## src/rtl/pcm_sequencer.sv

```systemverilog
// Captures one PCM frame per en_pcm strobe and streams the enabled channels over valid/ready.
// Optional PCM_SEQ_TAG_EN adds the out_ch channel-index output.
module pcm_sequencer #(
  parameter int unsigned NCH = 4,
  parameter int unsigned W   = 16,
  parameter int unsigned CHW = $clog2(NCH)
) (
  input  logic             clk,
  input  logic             reset,
  input  logic             en_pcm,
  input  logic [NCH*W-1:0] pcm_in,
  input  logic [NCH-1:0]   ch_mask,
  output logic [W-1:0]     out_data,
`ifdef PCM_SEQ_TAG_EN
  output logic [CHW-1:0]   out_ch,
`endif
  output logic             out_valid,
  input  logic             out_ready,
  output logic             out_last,
  output logic             busy,
  output logic             overrun,
  input  logic             clr_overrun
);

  typedef enum logic [0:0] {StIdle, StSend} state_e;

  state_e           state_q;
  logic [NCH*W-1:0] snap_q;
  logic [NCH-1:0]   mask_q;
  logic [CHW-1:0]   idx_q;

  // Lowest set bit of m at or above position from.
  function automatic logic [CHW-1:0] lowest_from(input logic [NCH-1:0] m, input int from);
    lowest_from = '0;
    for (int k = int'(NCH) - 1; k >= 0; k--) begin
      if (m[k] && k >= from) lowest_from = CHW'(k);
    end
  endfunction

  function automatic logic [CHW-1:0] highest(input logic [NCH-1:0] m);
    highest = '0;
    for (int k = 0; k < int'(NCH); k++) begin
      if (m[k]) highest = CHW'(k);
    end
  endfunction

  logic           xfer, last_xfer, frame_req, capture, set_ovr;
  logic [CHW-1:0] first_idx, next_idx;
  logic           first_last, next_last;

  always_comb begin
    xfer       = out_valid && out_ready;
    last_xfer  = xfer && out_last;
    frame_req  = en_pcm && (|ch_mask);
    capture    = frame_req && (state_q == StIdle || last_xfer);
    // A non-empty frame that cannot be captured can only arrive mid-frame.
    set_ovr    = frame_req && !capture;
    first_idx  = lowest_from(ch_mask, 0);
    first_last = (first_idx == highest(ch_mask));
    next_idx   = lowest_from(mask_q, int'(idx_q) + 1);
    next_last  = (next_idx == highest(mask_q));
  end

  always_ff @(posedge clk or negedge reset) begin
    if (!reset) begin
      state_q   <= StIdle;
      snap_q    <= '0;
      mask_q    <= '0;
      idx_q     <= '0;
      out_data  <= '0;
`ifdef PCM_SEQ_TAG_EN
      out_ch    <= '0;
`endif
      out_valid <= 1'b0;
      out_last  <= 1'b0;
      busy      <= 1'b0;
      overrun   <= 1'b0;
    end else begin
      if (set_ovr) begin
        overrun <= 1'b1;
      end else if (clr_overrun) begin
        overrun <= 1'b0;
      end

      if (capture) begin
        state_q   <= StSend;
        snap_q    <= pcm_in;
        mask_q    <= ch_mask;
        idx_q     <= first_idx;
        out_data  <= pcm_in[first_idx*W +: W];
`ifdef PCM_SEQ_TAG_EN
        out_ch    <= first_idx;
`endif
        out_last  <= first_last;
        out_valid <= 1'b1;
        busy      <= 1'b1;
      end else if (xfer) begin
        if (out_last) begin
          state_q   <= StIdle;
          out_valid <= 1'b0;
          out_last  <= 1'b0;
          busy      <= 1'b0;
        end else begin
          idx_q    <= next_idx;
          out_data <= snap_q[next_idx*W +: W];
`ifdef PCM_SEQ_TAG_EN
          out_ch   <= next_idx;
`endif
          out_last <= next_last;
        end
      end
    end
  end

endmodule

```

## config.mk

```make
export PLATFORM = asap7
export DESIGN_NAME = pcm_sequencer
export DESIGN_NICKNAME = d
export VERILOG_FILES = /design/src/rtl/pcm_sequencer.sv
export SDC_FILE = /design/constraint.sdc
export NUM_CORES = 1
export LEC_CHECK = 0
export ABC_AREA = 0
export BUFFER_PORTS_ARGS = -buffer_cell BUFx2_ASAP7_75t_R
export CAP_MARGIN = 20
export CORE_AREA = 1 1 10.5 15.4
export CORNER = TC
export DETAILED_ROUTE_END_ITERATION = 10
export DIE_AREA = 0 0 11.5 16.4
export PLACE_DENSITY = 0.82
export SLEW_MARGIN = 40
export SYNTH_ARGS = -nofsm -noshare
export SYNTH_HDL_FRONTEND = slang
export SYNTH_SLANG_ARGS = --single-unit
```

## constraint.sdc

```tcl
# times in ps, capacitances in fF
create_clock -name clk -period 378 [get_ports clk]
set_clock_uncertainty 15 [all_clocks]
set_input_delay 37.8 -clock clk [delete_from_list [all_inputs] [get_ports clk]]
set_output_delay 37.8 -clock clk [all_outputs]
set_load 10 [all_outputs]
```

; ---- Word-level counts from Yosys, hierarchy flattened
; Cells that the tools add are included.
[word_totals]
output_inout_bits = 20
reg_bits = 89
inputBits = 73
[classes]
magnitude_cmp = 4
n_bitwise = 1
n_reduce_logical = 17
shift = 2
addsub = 1
eq_ne = 3
mux = 28
[op_table]
columns = cell, n
row1 = $shiftx 64x7->16, 2
row2 = $mux 16, 3
row3 = $mux 2, 15
row4 = $mux 1, 10
row5 = $logic_and 1x1->1, 9
row6 = $ge 1x3->1 const A, 2
row7 = $ge 2x3->1 const A, 2
row8 = $reduce_bool 2->1, 3
row9 = $eq 2x2->1, 2
row10 = $reduce_and 2->1, 2
row11 = $reduce_or 4->1, 1
row12 = $add 2x1->3 const B, 1
row13 = $ne 2x1->1 const B, 1
row14 = $logic_not 1->1, 1
row15 = $logic_or 1x1->1, 1
row16 = $not 1->1, 1

; ---- Longest topological paths before layout
; Gate-level depths: netlist (run 1).
[logic_depth]
ltp_word = 11
mapped_depth = 9
ltp_nobuf = 6

; ---- Least setup slack after synthesis (run 1)
; No wires, ideal clock.
[synth_path]
path_type = reg-to-reg
startpoint = register state_q
endpoint = register out_data[11]
required_time_ps = 335.0
stages_incl_launch_ff = 8
setup_time_ps = 28.0
setup_slack_ps = 38.1
t_arrival_ps = 296.9
synth_period_minus_slack_ps = 339.9
path_cell_list = DFFASRHQNx1 -> INVx1 -> AND2x2 -> OR2x2 -> OAI21x1 -> BUFx2 -> OR3x1 -> OAI22x1
[synth_between]
elab_chain_len = 6
word_cells_on_any_way = 9
classes_between = 1 x eq/ne / 1 x mux / 1 x bitwise / 6 x reduce/logical
[synth_rtl]
columns = element, line
row1 = start: declaration, 27  ; state_e state_q;
row2 = start signal: assignment, 66  ; state_q <= StIdle;
row3 = start signal: assignment, 86  ; state_q <= StSend;
row4 = start signal: assignment, 99  ; state_q <= StIdle;
row5 = $logic_and 1x1->1 (2 in a row), -
row6 = $logic_or 1x1->1, 55  ; capture = frame_req && (state_q == StIdle || last_xfer);
row7 = $logic_and 1x1->1, 55
row8 = $ne 2x1->1 (no source line) / $reduce_bool 2->1 (equally long branches), -
row9 = $reduce_and 2->1 (no source line), -
row10 = end signal: assignment, 90  ; out_data <= pcm_in[first_idx*W +: W];
row11 = end signal: assignment, 105  ; out_data <= snap_q[next_idx*W +: W];
row12 = end: declaration, 13  ; output logic [W-1:0] out_data,
; Several ways; a longest one is shown, not always the timed one.
; A chain may end at the register's enable or synchronous reset.

; ---- Final worst setup path (run 1)
[layout_path]
startpoint = register idx_q[1]
endpoint = register out_data[13]
[layout_between]
elab_chain_len = 11
word_cells_on_any_way = 17
classes_between = 1 x add/sub / 4 x order compare / 1 x shift / 7 x mux / 4 x reduce/logical
[layout_rtl]
columns = element, line
row1 = start: declaration, 30  ; logic [CHW-1:0] idx_q;
row2 = start signal: assignment, 89  ; idx_q <= first_idx;
row3 = start signal: assignment, 104  ; idx_q <= next_idx;
row4 = $add 2x1->3 (*), 60  ; next_idx = lowest_from(mask_q, int'(idx_q) + 1);
row5 = $ge 2x3->1, 36  ; if (m[k] && k >= from) lowest_from = CHW'(k);
row6 = $logic_and 1x1->1, 36
row7 = $mux 2 (3 in a row), 36
row8 = $mux 2 (*), 36
row9 = $shiftx 64x7->16 (*), 105
row10 = $mux 16 (*), 98  ; if (out_last) begin
row11 = $mux 16 (*), 97  ; end else if (xfer) begin
row12 = $mux 16 (*), 85  ; if (capture) begin
; Every way passes the cells marked *; elsewhere a longest branch is shown, timed or not. The select of a mux whose other input is x is not followed.

==> summary.md, run 1 <==
| Metric | Value |
|---|---|
| Clock Latency Late Sink | 66 ps |
| DR WL M4 | 274 um |
| Primary FF master, synth | DFFASRHQNx1 |
| Largest area contributor in the netlist | DFFASRHQNx1 |
| CTS tree | built |
| Via count | 6778 |
| Worst path required time | 424 ps |
| Outcome | finished with violations |
| Boundary pin count | 93 |
| Terminus of the critical flop-to-flop path | out_data[13]$_DFFE_PN0P_ |
| Levels on crit path | 6 |
| Syn Area/Cell | 0.1421 sq um |
| Critical path arrival | 399 ps |
| Fmax | 2.830 GHz |
| Critical path peak fanout | 21 |
| Cell Area, Synth | 76.62 sq um |
| Type of origin of the critical path | flop |
| IO buf count | 92 |
| CTS sink cnt | 88 |
| Worst reg2reg path depth | 6 |
| Proportion of layout cells with a drive suffix above 1 | 0.4085 |
| Wire length on M3 | 1.079 mm |
| First drt pass iteration count | 4 |
| CP bufs+invs | 0 |
| Worst-margin pin slew | 150.7 ps |
| Post-synth ARST share | 1.000 |
| Setup Viol. Count Final | 0 |
| #FFs+latches synth | 88 |
| Final min period | 353.4 ps |
| Routability congestion estimate | 0.5664 |
| Maxcap violations | 0 |
| Remaining Overflow, GRT | 0 |
| Seq/Total Area, Yosys | 0.4354 |
| Die X | 11.50 um |
| Vias per cell | 7.112 |
| Largest net degree at the start of global routing | 46 |
| Fin crit share | 0.9349 |
| First-pass GRT wire length | 3.194 mm |
| Synth top area share | 0.4354 |
| Post-synthesis cell count | 539 |
| Antenna Violating Nets Remaining | 0 |
| LEAKAGE | 65.97 nW |
| Top post-synthesis cells by area | DFFASRHQNx1 44%, AO21x1 11%, NOR2x1 7.5% |
| DRC | 0 |
| VDD IR max | 5436 uV |
| R2r setup slk | 25 ps |
| Worst hold slack | -0.9732 ps |
| Crit path to | out_data[13]$_DFFE_PN0P_ |
| Pwr/cell area | 16990 mW/mm^2 |
| H-tree depth | 3 |
| CP top delay family | compound AO/OA/AOI/OAI gates |
| Clock transition at path regs | 27 ps |
| # rows | 53 |
| Hold violation count in the final report | 1 |
| Final wirelength | 2.044 mm |
| Failing checks | hold timing |
| Slew margin rel. | 0.5289 |
| Worst path slowest cell | DFFASRHQNx1 |
| Synth top cells by count | 100 x AO21x1, 88 x DFFASRHQNx1, 66 x NOR2x1, 45 x OA21x2, 40 x INVx1 |
| Vias in the first global route | 6404 |
| Total GRT Usage | 0.1330 |
| Crit-path max cell delay | 93 ps |
| Vert. Die Dim | 16.40 um |
| Worst Setup SP | idx_q[1]$_DFFE_PN0P_ |
| P&R area growth vs syn | 31.91% |
| Post-Route Setup TNS | 0 ps |
| Crit-path cells | NAND2x1 > OA211x2 > OR2x2 > AOI221x1 > AO221x1 > OA22x2 |
| Crit path kind | flop to flop |
| Effective utilization at floorplan | 0.5666 |
| Fill cells | 644 |
| Nets | 915 |
| Worst r2r src | idx_q[1]$_DFFE_PN0P_ |
| Max-slew violations | 0 |
| M2 wire length | 584 um |
| Clock Tree Root | BUFx4 |
| CP endpoint kind | flop |
| Post-DP HPWL | 1.335 mm |
| Die ar. | 188.6 sq um |
| Synth unique cells | 33 |
| RSZ-0062 raised after global routing | no |
| # resized after CTS | 0 |
| Inserted Clock Buffers | 9 |
| DRT iter0 DRCs | 149 |
| Antenna cells | 0 |
| Ys Warns | 1 |
| Hold WC Path Type | input port to asynchronous set/reset pin |
| DR WL/cell | 2.145 um |
| Core ar. | 135.2 sq um |
| Top-count cell post-synth | AO21x1 |
| Final core occ | 0.7474 |
| Clock Path Buffers | 2 |
[state kept, by name, summed over array words and instances (netlist names)]
signal    flops
snap_q       64
out_last      1
out_data     16
state_q       1
mask_q        3
idx_q         2
overrun       1
[placed cells by master (no fill, tap or decap), types with 3 or more instances in the layout]
cell,synthesis,final
OAI21x1,5,5
AOI211x1,13,13
AOI21x1,5,5
TIEHIx1,1,88
OA22x2,3,3
DFFASRHQNx1,88,88
OA21x2,45,45
OA31x2,6,6
BUFx6f,3,5
AND3x1,18,18
BUFx2,34,229
AO221x1,14,14
AND2x2,10,10
NOR2x1,66,66
OAI22x1,8,8
AOI221x1,4,4
OR3x1,21,21
BUFx4,0,10
AO32x1,7,7
AO21x1,100,100
INVx1,40,40
OA211x2,11,11
NAND2x1,17,17
AO22x1,4,4
BUFx3,4,11
OR2x2,3,3
[area by class of cell]
cell class	count	area (sq um)	share of cell area
multi-input cells	368	38.14	0.3774
flip-flops and latches	88	33.36	0.3301
repair buffers	246	18.92	0.1872
tie cells	88	3.849	0.03808
well taps	106	3.091	0.03058
clock buffers	15	1.823	0.01803
inverters	41	1.808	0.01789
clock inverters	1	0.07290	0.0007213
[tightest hold or removal path, delay by kind of cell]
family | cells | cell delay [ps]
buffers and inverters | 4 | 74
[where the power goes]
part | total, W | internal [W] | switching, W
sequential | 0.000587 | 0.000468 | 0.000119
combinational | 0.000948 | 0.000431 | 0.000518
clock | 0.000182 | 0.0000888 | 0.0000929
[layer usage]
layer  global-route usage  vias up  share of wire
M4                0.03548      118           0.13
M7                      0        -              0
M2                 0.2728     3579           0.29
M6                      0        0              0
M3                 0.2932      657           0.53
M5                0.04676        0          0.052
M1                      -     2424              -
[repair_timing]
action	in CTS	in global routing
hold endpoints to repair	105	0
hold buffers	136	0
setup buffers	0	0
[cell families (layout without fill, tap and decap cells)]
logic type,Yosys count,after routing,share of synthesized area
and+or+nand+nor,140,140,0.1631
other,1,88,0.0005709
DFF,88,88,0.4354
buffers and inverters,82,303,0.06622
AOI/OAI and AO/OA,226,226,0.3309
xor gates and xnor gates,1,1,0.002093
adders and majority gates,1,1,0.001713
[stage by stage]
stage | worst slack, ps | instances | cell area, sq um | hold WS, ps | total power, W
detailed placement | 34.57 | 801 | 89.26 | 34.61 | 0.001499
CTS | 31.92 | 953 | 101.1 | 0.1743 | 0.001699
floorplan | 38.09 | 626 | 80.42 | 1.637 | 0.001361
global placement | 42.18 | 799 | 88.66 | 34.59 | 0.001480
global route | 17.02 | 953 | 101.1 | 1.696 | 0.001760
finish | 24.60 | 953 | 101.1 | -0.9732 | 0.001717
[worst min path at each step]
stage	to	startpoint	cells after the start
after detailed placement	overrun$_DFFE_PN0P_	clr_overrun	2
after floorplan	idx_q[0]$_DFFE_PN0P_	reset	0
after global placement	overrun$_DFFE_PN0P_	clr_overrun	2
after CTS	out_data[12]$_DFFE_PN0P_	reset	4
after global routing	out_data[14]$_DFFE_PN0P_	reset	4
final	out_data[12]$_DFFE_PN0P_	reset	4
No activity file was read; power rests on OpenSTA's default activity.
==> run 2, diff against run 1 <==
BUFFER_PORTS_ARGS = -buffer_cell BUFx3_ASAP7_75t_R   (was -buffer_cell BUFx2_ASAP7_75t_R)
CAP_MARGIN = 10   (was 20)
==> run 2 against run 1 <==
Against the previous run: the flow now finishes without violations; first-iteration DRC count is 16% higher; sequential power hardly changed; non-clock buffer count is 2 higher; combinational power is 1% higher; sequential share of layout area is 0.39 points lower; setup slack better by 0.71 ps; highest routed layer unchanged; register-to-register slack hardly changed.
==> summary.md, run 2 (synthesis results as in run 1) <==
| Metric | Value |
|---|---|
| Proportion of layout cells with a drive suffix above 1 | 0.4092 (was 0.4085) |
| Via count | 6630 (was 6778) |
| LEAKAGE | 68.97 nW (was 65.97 nW) |
| Pwr/cell area | 16700 mW/mm^2 (was 16990 mW/mm^2) |
| Critical path arrival | 398 ps (was 399 ps) |
| First-pass GRT wire length | 3.114 mm (was 3.194 mm) |
| Crit path kind | flop to flop (unchanged) |
| Hold violation count in the final report | 0 (was 1) |
| Hold WC Path Type | input port to asynchronous set/reset pin (unchanged) |
| Antenna cells | 0 (unchanged) |
| Effective utilization at floorplan | 0.5666 (unchanged) |
| Type of origin of the critical path | flop (unchanged) |
| Max reg flops | 64 (unchanged) |
| DR WL/cell | 2.056 um (was 2.145 um) |
| Max-slew violations | 0 (unchanged) |
| # rows | 53 (unchanged) |
| DRT iter0 DRCs | 173 (was 149) |
| Final min period | 352.7 ps (was 353.4 ps) |
| Clock Path Buffers | 2 (unchanged) |
| Top reg by flops | snap_q (unchanged) |
| Vias in the first global route | 6355 (was 6404) |
| Worst slack at placement | 24.89 ps (was 34.57 ps) |
| Antenna Violating Nets Remaining | 0 (unchanged) |
| Remaining Overflow, GRT | 0 (unchanged) |
| Clock Latency Late Sink | 65 ps (was 66 ps) |
| Largest net degree at the start of global routing | 47 (was 46) |
| Placed Cells | 801 (unchanged) |
| Core ar. | 135.2 sq um (unchanged) |
| H-tree depth | 3 (unchanged) |
| P&R area growth vs syn | 33.51% (was 31.91%) |
| Vert. Die Dim | 16.40 um (unchanged) |
| Most frequent cells in the layout | 136 x BUFx2, 104 x BUFx3, 100 x AO21x1 (was 229 x BUFx2, 100 x AO21x1, 88 x DFFASRHQNx1, 88 x TIEHIx1, 66 x NOR2x1) |
| Post-DP HPWL | 1.309 mm (was 1.335 mm) |
| Worst-margin pin slew | 108.4 ps (was 150.7 ps) |
| RSZ-0062 raised after global routing | no (unchanged) |
| Wire length on M3 | 1.059 mm (was 1.079 mm) |
| Commonest non-fill, non-tap cell in the layout | BUFx2 (unchanged) |
| Slew margin rel. | 0.6613 (was 0.5289) |
| First drt pass iteration count | 4 (unchanged) |
| CP endpoint kind | flop (unchanged) |
| Routability congestion estimate | 0.5983 (was 0.5664) |
| Maxcap violations | 0 (unchanged) |
| VDD IR max | 5201 uV (was 5436 uV) |
| Outcome | complete, no violations (was finished with violations) |
| Fmax | 2.835 GHz (was 2.830 GHz) |
| Inserted Clock Buffers | 9 (unchanged) |
| CTS tree | built (unchanged) |
| Setup Viol. Count Final | 0 (unchanged) |
| M2 wire length | 568 um (was 584 um) |
| Critical path peak fanout | 21 (unchanged) |
| Worst path required time | 423 ps (was 424 ps) |
| Nets | 917 (was 915) |
| CTS sink cnt | 88 (unchanged) |
| Clock Tree Root | BUFx4 (unchanged) |
| Post-Route Setup TNS | 0 ps (unchanged) |
| Clock transition at path regs | 28 ps (was 27 ps) |
| Final wirelength | 1.961 mm (was 2.044 mm) |
| Vias per cell | 6.950 (was 7.112) |
| Fin crit share | 0.9330 (was 0.9349) |
| IO buf count | 92 (unchanged) |
| Non-Filler Instances | 954 (was 953) |
| Number of setup buffers added after CTS | 0 (unchanged) |
| DR WL M4 | 259 um (was 274 um) |
| Final WS setup | 25.31 ps (was 24.60 ps) |
| Die X | 11.50 um (unchanged) |
| Boundary pin count | 93 (unchanged) |
| Die ar. | 188.6 sq um (unchanged) |
| Total GRT Usage | 0.1279 (was 0.1330) |
| DRC | 0 (unchanged) |
| Top flop regs | snap_q (64), out_data (16), mask_q (3) (unchanged) |
## run 2: metal layers
metal | global-route usage | up-vias | share of wire
M1 | - | 2427 | -
M2 | 0.2655 | 3502 | 0.29
M3 | 0.2904 | 622 | 0.54
M4 | 0.02876 | 79 | 0.13
M5 | 0.03561 | 0 | 0.037
M6 | 0 | 0 | 0
M7 | 0 | - | 0
## run 2: timing repair
item                                    CTS  global route
hold endpoints to repair                119             0
gates resized for setup                   0             1
hold buffers                            136             0
endpoints found under the setup margin    0             1
## run 2: through the flow
stage                     hold slack (ps)  cell area (sq um)    util  total power [W]
after global placement              32.93              90.28  0.6676         0.001496
after detailed placement            32.83              90.28  0.6676         0.001511
after global routing               0.5832              102.3  0.7564         0.001755
final                               2.768              102.3  0.7564         0.001709
after CTS                           2.060              101.8  0.7530         0.001694
after floorplan                     1.637              80.42       -         0.001361
## run 2: path summary, 6_finish.rpt
check | startpoint | endpoint | slack [ps] | cells after the start
max | mask_q[3]$_DFFE_PN0P_ | out_data[13]$_DFFE_PN0P_ | 25 | 6
min | reset | snap_q[62]$_DFFE_PN0P_ | 3 | 4
max reg2reg | mask_q[3]$_DFFE_PN0P_ | out_data[13]$_DFFE_PN0P_ | 25 | 6
min in group clk | pcm_in[46] | snap_q[46]$_DFFE_PN0P_ | 3 | 4
max in group asynchronous | reset | snap_q[19]$_DFFE_PN0P_ | 246 | 6
min reg2reg | out_data[7]$_DFFE_PN0P_ | out_data[7]$_DFFE_PN0P_ | 42 | 1
## run 2: where the power goes
part           leakage, nW  internal, W  switching [W]
logic                 51.7     0.000448       0.000512
clock network         2.00    0.0000679      0.0000950
registers             15.2     0.000467       0.000118
total                 69.0     0.000984       0.000725
## run 2: worst max-delay path, stage by stage (launching register included)
cell and delay (ps):
DFFASRHQNx1 79, INVx1 32, AND3x1 60, OR2x4 64, AOI221x1 30, AO221x1 38, OA22x2 27
## run 2: area by class of cell
type | instances | area, sq um
Fill cell | 612 | 32.94
Inverter | 41 | 1.808
Tie cell | 88 | 3.849
Clock inverter | 4 | 0.3353
Sequential cell | 88 | 33.36
Clock buffer | 11 | 1.298
Tap cell | 106 | 3.091
Timing Repair Buffer | 248 | 20.38
Multi-Input combinational cell | 368 | 38.17
